--- src/rtl/key_event_conditioner.sv ---
// Multi-channel push-button front end: synchronises, debounces and classifies key
// presses into short/long events with auto-repeat while a key is held.
module key_event_conditioner #(
  parameter int NUM_KEYS          = 4,
  parameter int DEBOUNCE_CYCLES   = 2000000,
  parameter int LONG_PRESS_CYCLES = 200000000,
  parameter int REPEAT_CYCLES     = 25000000,
  parameter int CNT_W             = 32
) (
  input  logic                clk,
  input  logic                reset,
  input  logic                enable,
  input  logic [NUM_KEYS-1:0] key_raw,
  output logic [NUM_KEYS-1:0] key_level,
  output logic [NUM_KEYS-1:0] press_pulse,
  output logic [NUM_KEYS-1:0] release_pulse,
  output logic [NUM_KEYS-1:0] short_pulse,
  output logic [NUM_KEYS-1:0] long_pulse,
  output logic [NUM_KEYS-1:0] repeat_pulse,
  output logic [NUM_KEYS-1:0] long_held
);

  typedef enum logic [1:0] {
    S_IDLE,
    S_PRESSED,
    S_LONG
  } state_e;

  localparam logic [CNT_W-1:0] DEB_LAST  = CNT_W'(DEBOUNCE_CYCLES - 1);
  localparam logic [CNT_W-1:0] LONG_LAST = CNT_W'(LONG_PRESS_CYCLES - 1);
  localparam logic [CNT_W-1:0] REP_LAST  = CNT_W'(REPEAT_CYCLES - 1);

  logic [NUM_KEYS-1:0] sync1_q;
  logic [NUM_KEYS-1:0] sync2_q;

  // Synchronisers ignore enable so a key held across a disable is seen at once.
  always_ff @(posedge clk or negedge reset) begin
    if (!reset) begin
      sync1_q <= '0;
      sync2_q <= '0;
    end else begin
      sync1_q <= key_raw;
      sync2_q <= sync1_q;
    end
  end

  for (genvar g = 0; g < NUM_KEYS; g++) begin : g_chan
    state_e           state_q, state_d;
    logic [CNT_W-1:0] deb_cnt_q, deb_cnt_d;
    logic [CNT_W-1:0] hold_cnt_q, hold_cnt_d;
    logic [CNT_W-1:0] rep_cnt_q, rep_cnt_d;
    logic             level_q, level_d;
    logic             press_q, press_d;
    logic             release_q, release_d;
    logic             short_q, short_d;
    logic             long_q, long_d;
    logic             rep_q, rep_d;
    logic             held_q, held_d;
    logic             flip;

    always_comb begin
      state_d    = state_q;
      deb_cnt_d  = deb_cnt_q;
      hold_cnt_d = hold_cnt_q;
      rep_cnt_d  = rep_cnt_q;
      level_d    = level_q;
      held_d     = held_q;
      press_d    = 1'b0;
      release_d  = 1'b0;
      short_d    = 1'b0;
      long_d     = 1'b0;
      rep_d      = 1'b0;
      flip       = 1'b0;

      if (!enable) begin
        state_d    = S_IDLE;
        deb_cnt_d  = '0;
        hold_cnt_d = '0;
        rep_cnt_d  = '0;
        level_d    = 1'b0;
        held_d     = 1'b0;
      end else begin
        if (sync2_q[g] != level_q) begin
          if (deb_cnt_q == DEB_LAST) begin
            flip      = 1'b1;
            level_d   = sync2_q[g];
            deb_cnt_d = '0;
          end else begin
            deb_cnt_d = deb_cnt_q + 1'b1;
          end
        end else begin
          deb_cnt_d = '0;
        end

        press_d   = flip & sync2_q[g];
        release_d = flip & ~sync2_q[g];

        // A release always wins over a long or repeat threshold on the same edge.
        case (state_q)
          S_IDLE: begin
            if (press_d) begin
              state_d    = S_PRESSED;
              hold_cnt_d = '0;
            end
          end
          S_PRESSED: begin
            if (release_d) begin
              state_d    = S_IDLE;
              short_d    = 1'b1;
              hold_cnt_d = '0;
            end else if (hold_cnt_q == LONG_LAST) begin
              state_d    = S_LONG;
              long_d     = 1'b1;
              held_d     = 1'b1;
              hold_cnt_d = '0;
              rep_cnt_d  = '0;
            end else begin
              hold_cnt_d = hold_cnt_q + 1'b1;
            end
          end
          S_LONG: begin
            if (release_d) begin
              state_d   = S_IDLE;
              held_d    = 1'b0;
              rep_cnt_d = '0;
            end else if (rep_cnt_q == REP_LAST) begin
              rep_d     = 1'b1;
              rep_cnt_d = '0;
            end else begin
              rep_cnt_d = rep_cnt_q + 1'b1;
            end
          end
          default: begin
            state_d = S_IDLE;
          end
        endcase
      end
    end

    always_ff @(posedge clk or negedge reset) begin
      if (!reset) begin
        state_q    <= S_IDLE;
        deb_cnt_q  <= '0;
        hold_cnt_q <= '0;
        rep_cnt_q  <= '0;
        level_q    <= 1'b0;
        press_q    <= 1'b0;
        release_q  <= 1'b0;
        short_q    <= 1'b0;
        long_q     <= 1'b0;
        rep_q      <= 1'b0;
        held_q     <= 1'b0;
      end else begin
        state_q    <= state_d;
        deb_cnt_q  <= deb_cnt_d;
        hold_cnt_q <= hold_cnt_d;
        rep_cnt_q  <= rep_cnt_d;
        level_q    <= level_d;
        press_q    <= press_d;
        release_q  <= release_d;
        short_q    <= short_d;
        long_q     <= long_d;
        rep_q      <= rep_d;
        held_q     <= held_d;
      end
    end

    assign key_level[g]     = level_q;
    assign press_pulse[g]   = press_q;
    assign release_pulse[g] = release_q;
    assign short_pulse[g]   = short_q;
    assign long_pulse[g]    = long_q;
    assign repeat_pulse[g]  = rep_q;
    assign long_held[g]     = held_q;
  end

endmodule

--- config.mk ---
export PLATFORM = asap7
export DESIGN_NAME = key_event_conditioner
export DESIGN_NICKNAME = d
export VERILOG_FILES = /design/src/rtl/key_event_conditioner.sv
export SDC_FILE = /design/constraint.sdc
export NUM_CORES = 1
export LEC_CHECK = 0
export ABC_CLOCK_PERIOD_IN_PS = 690
export BUFFER_PORTS_ARGS = -buffer_cell BUFx3_ASAP7_75t_R
export CAP_MARGIN = 20
export CORE_AREA = 2 2 29.4 43.3
export CORNER = WC
export DETAILED_ROUTE_END_ITERATION = 16
export DIE_AREA = 0 0 31.4 45.3
export PLACE_DENSITY = 0.54
export SYNTH_ARGS = -nofsm -noshare
export SYNTH_HDL_FRONTEND = slang
export SYNTH_SLANG_ARGS = --single-unit
export TNS_END_PERCENT = 10
--- constraint.sdc ---
# times in ps, capacitances in fF
create_clock -name clk -period 690 [get_ports clk]
set_input_delay 103.5 -clock clk [delete_from_list [all_inputs] [get_ports clk]]
set_output_delay 103.5 -clock clk [all_outputs]
set_load 1 [all_outputs]
## Yosys cells after proc, flatten, opt, wreduce, memory -nomap -nowiden

Cells that the tools add are included.

- Register bits after elaboration: 428
- Word-level logic and storage cells: 330
- Output and inout bits: 28
- Input port bits: 7

- Reduce and logical (&&, ||, !) cells: 24
- Bitwise operators: 12
- Mux-type cells: 176
- Eq/ne operators: 60
- Add/sub/neg operators: 12

Operators with widths:

| cell | number |
|---|---|
| two-way mux 32 bit | 48 |
| one-hot mux 32 bit (2 select lines) | 8 |
| adder 32 x 1 -> 32 bit (second input constant) | 12 |
| == test 32 x 21 -> 1 bit (second input constant) | 4 |
| == test 32 x 25 -> 1 bit (second input constant) | 4 |
| == test 32 x 28 -> 1 bit (second input constant) | 4 |
| two-way mux 1 bit | 92 |
| inequality test 3 bit (second input constant) | 16 |
| two-way mux 2 bit | 20 |
| inequality test 3 x 1 -> 1 bit (second input constant) | 8 |
| one-hot mux 2 bit (3 select lines) | 4 |
| AND reduction 3 bit | 8 |
| inequality test 2 x 1 -> 1 bit (second input constant) | 8 |
| inequality test 4 bit (second input constant) | 4 |
| AND reduction 2 bit | 8 |
| AND reduction 4 bit | 4 |
| AND 1 bit | 8 |
| == test 2 x 1 -> 1 bit (second input constant) | 4 |
| == test 2 bit (second input constant) | 4 |
| zero test 2 bit | 4 |
| one-hot mux 1 bit (2 select lines) | 4 |
| inequality test 1 bit | 4 |
| NOT 1 bit | 4 |

## Logic depth before layout (Yosys ltp)

Gate-level depths: netlist of run 1.

- Depth after elaboration: 8
- Mapped depth: 12
- Mapped depth without buffers: 7

## Least setup slack after synthesis of run 1

No wires, ideal clock.

- Kind: register to register
- Start: register g_chan[3].deb_cnt_q[0]
- End: register g_chan[3].deb_cnt_q[27]
- Slack: 11.4 ps
- Arrival time: 645.2 ps
- Cell stages (with the launch flop): 10
- Path buffers: 2
- Clock period less this slack: 678.6 ps
- Setup time: 33.3 ps
- Data required time: 656.7 ps
- Path through: DFFASRHQNx1 > OR5x1 > OR5x1 > OR3x1 > BUFx3 > OR4x1 > BUFx3 > OR4x1 > XOR2x2 > AND2x4

- Word-level cells in the longest chain between the ends: 4
- Elaborated cells between the ends (all ways): 5
- Those cells by class: add/sub: 1; eq/ne: 1; mux: 3

Ends and longest elaborated chain:

| element | line | source |
|---|---|---|
| start: declaration | 49 | `logic [CNT_W-1:0] deb_cnt_q, deb_cnt_d;` |
| start signal: assignment | 155 | `deb_cnt_q <= deb_cnt_d;` |
| adder 32 x 1 -> 32 bit or == test 32 x 21 -> 1 bit (tied branches) | 89, 84 |  |
| two-way mux 32 bit (*) | 84 | `if (deb_cnt_q == DEB_LAST) begin` |
| two-way mux 32 bit (*) | 83 | `if (sync2_q[g] != level_q) begin` |
| two-way mux 32 bit (*) | 75 | `if (!enable) begin` |
| named net g_chan[3].deb_cnt_d[27] | 49 |  |

Mark *: on every way through the listed nets, which the timed path passes. The rest lies on a longest branch.
A chain may end at the register's enable or synchronous reset.

## Worst setup path after layout of run 1

- Start: register g_chan[2].hold_cnt_q[16]
- End: register g_chan[2].rep_cnt_q[16]

- Word-level cells in the longest chain between the ends: 3

Ends and longest elaborated chain:

| element | line | source |
|---|---|---|
| start: declaration | 50 | `logic [CNT_W-1:0] hold_cnt_q, hold_cnt_d;` |
| start signal: assignment | 156 | `hold_cnt_q <= hold_cnt_d;` |
| == test 32 x 28 -> 1 bit | 111 | `end else if (hold_cnt_q == LONG_LAST) begin` |
| inequality test 3 bit (no source line) | n/a |  |
| AND reduction 3 bit (no source line) | n/a |  |
| end signal: assignment | 157 | `rep_cnt_q <= rep_cnt_d;` |
| end: declaration | 51 | `logic [CNT_W-1:0] rep_cnt_q, rep_cnt_d;` |

No other way between the ends.

==> results of run 1 <==
-- stage by stage --
| stage | cell area, sq um | power [mW] | hold WS [ps] |
|---|---|---|---|
| 2_1_floorplan | 364.7 | 0.3644 | 67.23 |
| 3_3_place_gp | 371.6 | 0.3810 | 70.79 |
| 3_5_place_dp | 371.6 | 0.3811 | 71.35 |
| 4_1_cts | 384.2 | 0.8479 | 2.228 |
| 5_1_grt | 384.2 | 0.8697 | 4.528 |
| 6_report | 384.2 | 0.8359 | 13.79 |
-- critical path, cell delays in order, from the launching register on --
cell and delay [ps]:
DFFASRHQNx1 108, OR4x1 85, OR4x1 64, OR5x1 87
OR4x1 71, OA21x2 74, BUFx2 73, OAI21x1 27
AND2x2 33
-- layout make-up --
cell class                      count  area [sq um]  share of cell area [%]
Sequential cell                   428         162.2                   42.23
Clock buffer                       38         10.12                   2.634
Timing Repair Buffer              133         11.07                   2.880
Tap cell                          381         11.11                   2.892
Inverter                          206         9.010                   2.345
Multi-Input combinational cell   1574         160.5                   41.78
Tie cell                          428         18.72                   4.873
Clock inverter                     10         1.400                  0.3643
-- final timing paths --
path                                                      startpoint                             endpoint  slack [ps]  cells after the start
worst min-delay path                                          enable          g_chan[1].short_q$_DFF_PN0_          14                      2
max in group asynchronous                                      reset    g_chan[2].deb_cnt_q[26]$_DFF_PN0_         542                      3
worst max register to register  g_chan[2].hold_cnt_q[16]$_DFFE_PN0P_  g_chan[2].rep_cnt_q[16]$_DFFE_PN0P_          25                      8
min in group asynchronous                                      reset    g_chan[0].deb_cnt_q[15]$_DFF_PN0_          29                      3
worst min register to register                  sync1_q[0]$_DFF_PN0_                 sync2_q[0]$_DFF_PN0_          60                      1
worst max-delay path            g_chan[2].hold_cnt_q[16]$_DFFE_PN0P_  g_chan[2].rep_cnt_q[16]$_DFFE_PN0P_          25                      8
-- sequential cells by signal (all words and copies together) (netlist names) --
| signal | count |
|---|---|
| g_chan.deb_cnt_q | 128 |
| g_chan.held_q | 4 |
| g_chan.hold_cnt_q | 128 |
| g_chan.level_q | 4 |
| g_chan.long_q | 4 |
| g_chan.press_q | 4 |
| g_chan.release_q | 4 |
| g_chan.rep_cnt_q | 128 |
| g_chan.rep_q | 4 |
| g_chan.short_q | 4 |
| g_chan.state_q | 8 |
| sync1_q | 4 |
| sync2_q | 4 |
-- Yosys cell counts, types with 2 or more instances --
library cell | n | area, sq um
OAI22x1 | 9 | 1.312
BUFx6f | 2 | 0.2916
AO22x1 | 6 | 0.7873
AND3x1 | 241 | 21.08
AO31x2 | 20 | 4.666
OR2x2 | 100 | 8.748
OR5x1 | 46 | 5.365
INVx1 | 206 | 9.010
AO21x1 | 93 | 8.136
NAND2x1 | 151 | 13.21
AND2x2 | 89 | 7.786
BUFx3 | 6 | 0.5249
NOR2x1 | 74 | 6.474
OAI21x1 | 131 | 15.28
BUFx2 | 182 | 13.27
OR3x1 | 178 | 15.57
AOI221x1 | 3 | 0.6124
AOI22x1 | 3 | 0.4374
XOR2x2 | 35 | 5.613
AND5x1 | 27 | 3.149
AO32x1 | 8 | 0.9331
AOI21x1 | 31 | 3.616
OA31x2 | 7 | 1.531
DFFASRHQNx1 | 428 | 162.2
NOR3x1 | 11 | 1.764
AOI211x1 | 8 | 1.400
OR4x1 | 120 | 12.25
OA21x2 | 47 | 4.797
OA211x2 | 62 | 7.232
NAND3x1 | 6 | 0.9623
XNOR2x2 | 10 | 1.604
AND4x1 | 54 | 5.511
-- cell families after synthesis --
family | count (synthesis)
buffers and inverters | 397
and+or+nand+nor | 1098
xor gates and xnor gates | 46
DFF | 428
AOI/OAI and AO/OA | 430
other | 1
-- power by group through the flow --
stage,clock network [mW],logic [mW],registers [mW]
finish,0.462,0.0584,0.316
global route,0.491,0.0634,0.315
CTS,0.473,0.0589,0.316
detailed placement,0,0.0575,0.324
global placement,0,0.0574,0.324
floorplan,0,0.0406,0.324
-- layer usage --
layer | up-vias | part of all wire, % | track usage (%)
M7 | - | 0 | 0
M6 | 0 | 0 | 0
M5 | 0 | 1.3 | 0.7946
M4 | 45 | 4.4 | 0.7345
M3 | 627 | 55 | 12.83
M2 | 13500 | 39 | 12.03
M1 | 8758 | - | -
==> impl_results.md, run 1 <==
- P_int: 0.5741 mW
- Filler Cells Inserted: 5412
- Syn Area/Cell: 0.1442 sq um
- Skew final: 17.76 ps
- CTS Hold Bufs: 14
- Ports: 35
- Compound-Gate Fraction of Synth Area: 14.77%
- Max-Cap Viols: 0
- Max-slew violation count: 0
- #FFs+latches synth: 428
- Crit path capture type: flip-flop
- Clk pwr share: 55.2%
- WS Path Type: flip-flop to flip-flop
- Nets: 2804
- Post-CTS setup buffer count: 0
- Ys async rst share: 100.0%
- Post-place setup slack: 37.33 ps
- Relative slew slack: 20.28%
- Synthesis Warnings: 1
- GR Overflow Total: 0
- Port buffer count: 34
- CTS tree: built
- Hold Path Class: input pin to flip-flop
- Setup TNS: 0 ps
- Post-layout util: 34.26%
- Residual DRC count: 0
- Clock Tree Root: BUFx8
- Post-synthesis simple-gate area fraction: 29.48%
- Gate Count Post-Synth: 2400
- Adder-Cell Fraction of Synth Area: 0%
- Htree depth: 1
- Rows: 152
- Hpwl dp: 4.694 mm
- TritonCTS Buffers: 26
- Logic pwr share: 7.0%
- CP Launch Type: flip-flop
- XOR/XNOR share of the synthesized area: 2.136%
- Max FO, Critical Path: 15
- Worst-Skew Late Latency: 145 ps
- Main combinational cell family by area after synthesis: simple AND/OR/NAND/NOR gates
- WL M2: 2.582 mm
- Inst Count DP: 3136
- Final setup vio count: 0
- Seq/Total Area, Yosys: 46.89%
- Routability-driven placement congestion ratio: 0.5513
- Sink Count: 428
- Sw frac: 30.86%
- Unrepaired setup endpoints after global routing: false
- Routed len/inst: 2.079 microns
- First-pass GRT wire length: 10.78 mm
- Arr. time, crit path: 769 ps
- Largest net degree at the start of global routing: 72
- Power Density: 2176 nW/um^2
- Mapped cell area: 346.0 sq um
- N_diodes: 0
- Synth cell types: 38
- Routed wl M4: 294 microns
- P_sw: 0.2580 mW
- CP required: 794 ps
- Initial Util: 30.86%
- Area delta synth->final: 11.03%
- Worst Tran Pin Value: 255.1 ps
- M3 WL: 3.687 mm
- GRT Total Usage: 5.508%
- Dominant synthesized flop cell: DFFASRHQNx1
- CTS Buffer Depth: 3
- Tcrit/Tclk final: 96.37%
- Final setup margin: 25.02 ps
- ANT nets after route: 0
- Flop pwr share: 37.8%
- Reg clk slew, reported paths: 26 ps
- DIE AREA: 1422 sq um
- Period minus WS final: 665.0 ps
- Die Y-Extent: 45.30 microns
- Share of cells above drive strength 1: 19.63%
- Routed via count: 22930
- Leak pwr: 3865 nW
- Overall die width: 31.40 microns
- Fin cells: 3198
- FMAX: 1.504 GHz
- Worst VDD drop: 0.003293 V
- Detailed Route Iter0 Violations: 537
- Vias in the first global route: 21530
- Core region area: 1121 sq um
- WL final: 6.650 mm
- Final hold violation count: 0
- First drt pass iteration count: 5
- Commonest non-fill, non-tap cells in the layout: DFFASRHQNx1, TIEHIx1, AND3x1
- Vias per cell: 7.169
- Status: completed
(Power assumes the default switching activity.)
==> run 2, diff against run 1 <==
==> constraint.sdc (replaced) <==
# times in ps, capacitances in fF
create_clock -name clk -period 690 [get_ports clk]
set_input_delay 207 -clock clk [delete_from_list [all_inputs] [get_ports clk]]
set_output_delay 207 -clock clk [all_outputs]
set_load 1 [all_outputs]
==> run 2 against run 1 <==
Against the previous run: non-clock buffer count shrank 11; count of clock-buffer cells in the layout shrank 3; first-iteration DRC count is 3.7% lower; total power shrank 3.4%; critical path type unchanged; largest cell class unchanged; highest routed layer unchanged.
==> impl_results.md, run 2 (same netlist as run 1, synthesis figures left out) <==
- Overall die width: 31.40 microns
- Max-Cap Viols: 0
- Largest net degree at the start of global routing: 66
- Tcrit/Tclk final: 95.29%
- Sink Count: 428
- Crit path capture type: flip-flop
- CTS Buffer Depth: 3
- WP buf/inv: 1
- N_diodes: 0
- Area delta synth->final: 10.42%
- Vias per cell: 7.145
- Hpwl dp: 4.696 mm
- Vias in the first global route: 21600
- Crit-path cells: OR4x1 -> OR4x1 -> OR5x1 -> OR4x1 -> OA21x2 -> BUFx2 -> AO21x1 -> AO32x1
- Core region area: 1121 sq um
- Hold Path Class: input pin to flip-flop
- Final hold violation count: 0
- Most frequent CP cell: OR4x1
- Port buffer count: 34
- First drt pass iteration count: 4
- Detailed Route Iter0 Violations: 517
- M3 WL: 3.719 mm
- Unrepaired setup endpoints after global routing: false
- ANT nets after route: 0
- WS Path Type: flip-flop to flip-flop
- Routability-driven placement congestion ratio: 0.5393
- Final setup vio count: 0
- Rows: 152
- CP Launch Type: flip-flop
- Routed via count: 22770
- Htree depth: 1
- Worst-Skew Late Latency: 146 ps
- Biggest regs: g_chan.deb_cnt_q: 128 flops, g_chan.hold_cnt_q: 128 flops, g_chan.rep_cnt_q: 128 flops
- Tot Pwr: 0.8075 mW
- Number of gates resized after CTS: 0
- CP required: 817 ps
- Status: completed
- First-pass GRT wire length: 10.81 mm
- Fin cells: 3187
- Max stage delay on crit path: 113 ps
- Reg clk slew, reported paths: 24 ps
- Residual DRC count: 0
- Commonest non-fill, non-tap cells in the layout: DFFASRHQNx1, TIEHIx1, AND3x1
- GRT Total Usage: 5.506%
- Skew final: 17.72 ps
- Inst Count DP: 3139
- CTS Hold Bufs: 0
- Post-CTS setup buffer count: 0
- Relative slew slack: 28.84%
- Final setup margin: 32.48 ps
- Power Density: 2114 nW/um^2
- Routed len/inst: 2.093 microns
- Max-slew violation count: 0
- Final hold slack: 61.06 ps
- Arr. time, crit path: 784 ps
- Worst VDD drop: 0.002220 V
- Period minus WS final: 657.5 ps
- Fin area: 382.1 sq um
- WL final: 6.671 mm
- Leak pwr: 3828 nW
- Placed inst area: 371.7 sq um
- Routed wl M4: 296 microns
- FMAX: 1.521 GHz
- Worst Tran Pin Value: 227.7 ps
- Setup TNS: 0 ps
- GR Overflow Total: 0
- Clock Tree Root: BUFx8
- Filler Cells Inserted: 5455
- Nets: 2793
- DIE AREA: 1422 sq um
- Die Y-Extent: 45.30 microns
- CTS tree: built
- Critical path's slowest cell: DFFASRHQNx1
- CP top delay family: simple AND/OR/NAND/NOR gates
- WL M2: 2.570 mm
- Ports: 35
- Post-layout util: 34.07%
- Post-place setup slack: 20.96 ps
- Initial Util: 30.86%
- Share of cells above drive strength 1: 19.32%
- Max FO, Critical Path: 19
- TritonCTS Buffers: 26
==> run 2: cell types whose count changed in the layout (fill, tap and decap cells not counted) <==
cell       change
BUFx10         -6
BUFx2          -7
BUFx3          +4
BUFx5          -2
BUFx6f         -1
BUFx8          -2
CKINVDCx8      -1
INVx3          +2
INVx4          +2
==> run 2: metal layers <==
layer,vias up,global-route usage (%),part of all wire [%]
M4,49,0.7772,4.4
M1,8737,-,-
M2,13420,11.86,39
M3,561,12.93,56
M7,-,0,0
M6,0,0,0
M5,0,0.7946,1.3
==> run 2: path summary, 6_finish.rpt <==
check / from / endpoint / slack, ps / cells past startpoint
worst min-delay path: key_raw[3] / sync1_q[3]$_DFF_PN0_ / 61 / 1
min in group asynchronous: reset / g_chan[0].deb_cnt_q[25]$_DFF_PN0_ / 64 / 1
worst max register to register: g_chan[2].hold_cnt_q[14]$_DFFE_PN0P_ / g_chan[2].rep_cnt_q[10]$_DFFE_PN0P_ / 32 / 8
max in group asynchronous: reset / g_chan[1].long_q$_DFF_PN0_ / 421 / 2
worst max-delay path: g_chan[2].hold_cnt_q[14]$_DFFE_PN0P_ / g_chan[2].rep_cnt_q[10]$_DFFE_PN0P_ / 32 / 8
worst min register to register: sync1_q[2]$_DFF_PN0_ / sync2_q[2]$_DFF_PN0_ / 70 / 1
==> run 2: final cells by class <==
class                      instances  area (sq um)  area share [%]
clock buffer                      35         9.010           2.358
clock inverter                    13         1.400          0.3663
inverter                         206         9.010           2.358
multi-input combinational       1574         160.5           42.01
sequential                       428         162.2           42.46
tap                              381         11.11           2.908
tie                              428         18.72           4.900
timing repair buffer             122         10.06           2.633
==> run 2: where the power goes <==
| part | internal, mW | switching, mW |
|---|---|---|
| clock | 0.221 | 0.213 |
| sequential | 0.314 | 0.00100 |
| combinational | 0.0109 | 0.0435 |
==> run 3, diff against run 2 <==
--- a/config.mk
+++ b/config.mk
@@ -5,13 +5,14 @@
 export SDC_FILE = /design/constraint.sdc
 export NUM_CORES = 1
 export LEC_CHECK = 0
+export ABC_AREA = 1
 export ABC_CLOCK_PERIOD_IN_PS = 690
 export BUFFER_PORTS_ARGS = -buffer_cell BUFx3_ASAP7_75t_R
 export CAP_MARGIN = 20
-export CORE_AREA = 2 2 29.4 43.3
+export CORE_AREA = 2 2 32.5 47.9
 export CORNER = WC
 export DETAILED_ROUTE_END_ITERATION = 16
-export DIE_AREA = 0 0 31.4 45.3
+export DIE_AREA = 0 0 34.5 49.9
 export PLACE_DENSITY = 0.54
 export SYNTH_ARGS = -nofsm -noshare
 export SYNTH_HDL_FRONTEND = slang
==> run 3 against run 2 <==
Against the previous run: combinational power is 53% higher; total power up 18%; utilization down 0.094 points; clock power rose by 23%; largest cell class is now multi-input gates; wire length increased by 23%; design area up 23%.
==> impl_results.md, run 3 <==
- Setup TNS: 0 ps
- WL final: 8.194 mm
- Biggest regs: g_chan.deb_cnt_q: 128 flops, g_chan.hold_cnt_q: 128 flops, g_chan.rep_cnt_q: 128 flops
- Top-area cell type share of the netlist area: 37.79%
- FMAX: 1.642 GHz
- Power Density: 2015 nW/um^2
- Fin area: 471.4 sq um
- CP required: 766 ps
- TritonCTS Buffers: 26
- Post-layout util: 33.98%
- Crit path capture type: flip-flop
- WP buf/inv: 2
- CP Launch Type: flip-flop
- Reg2reg end: g_chan[0].hold_cnt_q[25]$_DFFE_PN0P_
- Die Y-Extent: 49.90 microns
- Commonest non-fill, non-tap cells in the layout: INVx1, NAND2x1, DFFASRHQNx1, TIEHIx1, NOR2x1
- Placed inst area: 457.9 sq um
- Vias in the first global route: 25920
- Overall die width: 34.50 microns
- Critical path's slowest cell: DFFASRHQNx1
- CTS tree: built
- Hold Crit Start: sync1_q[0]$_DFF_PN0_
- Htree depth: 1
- Tcrit/Tclk final: 88.28%
- Number of gates resized after CTS: 0
- M3 WL: 4.688 mm
- Filler Cells Inserted: 6915
- Routed via count: 26900
- Core region area: 1387 sq um
- Final setup vio count: 0
- Gate Count Post-Synth: 3197
- First drt pass iteration count: 4
- Mapped cell area: 429.3 sq um
- Initial Util: 30.95%
- Clock Tree Root: BUFx16f
- Routability-driven placement congestion ratio: 0.5597
- Routed wl M4: 286 microns
- Relative slew slack: 17.14%
- Final setup margin: 80.84 ps
- WS Path Type: flip-flop to flip-flop
- Hpwl dp: 6.090 mm
- Worst R2R Setup Slack: 81 ps
- Ports: 35
- Hold Path Class: flip-flop to flip-flop
- Period minus WS final: 609.2 ps
- Crit-path cells: NOR2x1 -> NAND2x2 -> NOR3x1 -> NAND3x1 -> INVx1 -> NOR2x2 -> INVx2 -> OAI22x1
- Leading cell type in the layout, fill and taps excluded: INVx1
- Sink Count: 428
- Hold Path Cell Cnt: 1
- Arr. time, crit path: 685 ps
- First-pass GRT wire length: 13.15 mm
- Seq/Total Area, Yosys: 37.79%
- #FFs+latches synth: 428
- Synth top cells by count: INVx1, NAND2x1, DFFASRHQNx1, NOR2x1, AND3x1
- Dominant synthesized flop cell: DFFASRHQNx1
- Synth cell types: 39
- Max stage delay on crit path: 118 ps
- Worst-Skew Late Latency: 124 ps
- Synthesis Warnings: 1
- Rows: 169
- Max Used Layer: M5
- Max-Cap Viols: 0
- CTS Hold Bufs: 0
- Routed len/inst: 2.018 microns
- Reg-to-reg startpoint: g_chan[0].hold_cnt_q[0]$_DFFE_PN0P_
- Worst Tran Pin Value: 265.2 ps
- CTS Buffer Depth: 3
- ANT nets after route: 0
- Post-CTS setup buffer count: 0
- N_diodes: 0
- Max FO, Critical Path: 26
- Vias per cell: 6.624
- Detailed Route Iter0 Violations: 441
- Reg2reg path depth: 8
- CP top delay family: simple AND/OR/NAND/NOR gates
- Syn Area/Cell: 0.1343 sq um
- Unrepaired setup endpoints after global routing: false
- Status: completed
- Share of cells above drive strength 1: 15.89%
- Residual DRC count: 0
- Final hold violation count: 0
- Area delta synth->final: 9.801%
- WL M2: 3.085 mm
- Ys async rst share: 100.0%
- GRT Total Usage: 5.679%
- Post-place setup slack: 30.00 ps
- Largest net degree at the start of global routing: 67
- Worst Hold Path EP: sync2_q[0]$_DFF_PN0_
- Reg clk slew, reported paths: 21 ps
- Worst VDD drop: 0.001944 V
- DIE AREA: 1722 sq um
- GR Overflow Total: 0
- Nets: 3627
- Top-count cell post-synth: INVx1
- Port buffer count: 34
- Max-slew violation count: 0
- Area contributors post-synth: DFFASRHQNx1, NAND2x1, NOR2x1
- Leak pwr: 4833 nW
- Yosys top cell by area: DFFASRHQNx1
- Skew final: 15.13 ps
[run 3: cell types whose count changed after synthesis, moves of 105 or more]
cell / before / now
OAI22x1: 9 / 114
OR3x1: 178 / 25
NAND2x1: 151 / 435
NOR2x1: 74 / 414
XOR2x2: 35 / 168
INVx1: 206 / 447
[run 3: layout make-up]
type	instances	area, sq um	share of cell area [%]
Inverter	467	20.89	4.432
Multi-Input combinational cell	2191	236.5	50.17
Tie cell	428	18.72	3.972
Clock buffer	34	12.17	2.583
Clock inverter	12	1.268	0.2691
Tap cell	423	12.33	2.617
Sequential cell	428	162.2	34.42
Timing Repair Buffer	78	7.261	1.540
[run 3: cells by family (layout without fill, tap and decap cells)]
kind of cell	count (synthesis)	after routing	share of synthesized area, %
simple gates	1518	1518	34.18
other cells	1	428	0.01019
xor+xnor	210	210	7.845
buf+inv	577	591	7.112
compound gates	463	463	13.06
flops	428	428	37.79
[run 3: worst max-delay path by stage]
| stage | from | to | slack (ps) | cells after the start |
|---|---|---|---|---|
| finish | g_chan[0].hold_cnt_q[0]$_DFFE_PN0P_ | g_chan[0].hold_cnt_q[25]$_DFFE_PN0P_ | 81 | 8 |
| detailed placement | enable | g_chan[2].hold_cnt_q[8]$_DFFE_PN0P_ | 30 | 7 |
| global route | g_chan[1].rep_cnt_q[0]$_DFFE_PN0P_ | g_chan[1].rep_cnt_q[14]$_DFFE_PN0P_ | 59 | 11 |
| global placement | enable | g_chan[2].hold_cnt_q[13]$_DFFE_PN0P_ | 35 | 7 |
| CTS | g_chan[0].hold_cnt_q[0]$_DFFE_PN0P_ | g_chan[0].hold_cnt_q[25]$_DFFE_PN0P_ | 82 | 8 |
| floorplan | enable | g_chan[2].rep_cnt_q[16]$_DFFE_PN0P_ | 115 | 7 |
[run 3: where the power goes]
| part | total, mW | internal [mW] | switching [mW] |
|---|---|---|---|
| clock network | 0.535 | 0.318 | 0.216 |
| logic | 0.0875 | 0.0166 | 0.0671 |
| registers | 0.328 | 0.321 | 0.00539 |
[run 3: stage by stage]
stage	total power [mW]	hold WS, ps	std cells
global route	0.9862	69.86	4061
floorplan	0.4037	67.23	3624
finish	0.9497	67.94	4061
global placement	0.4236	68.79	4015
detailed placement	0.4238	68.27	4015
CTS	0.9630	67.89	4061
[run 3: worst register-to-register path: stages (launching register included)]
cell and delay, ps:
DFFASRHQNx1 118, NOR2x1 52, NAND2x2 47, NOR3x1 39
NAND3x1 50, INVx1 44, NOR2x2 50, INVx2 101
OAI22x1 61
[run 3: routing by layer]
layer / global-route usage [%] / vias to the layer above
M7: 0 / -
M6: 0 / 0
M5: 0.8960 / 0
M4: 0.6537 / 84
M3: 13.73 / 519
M2: 11.76 / 15670
M1: - / 10630
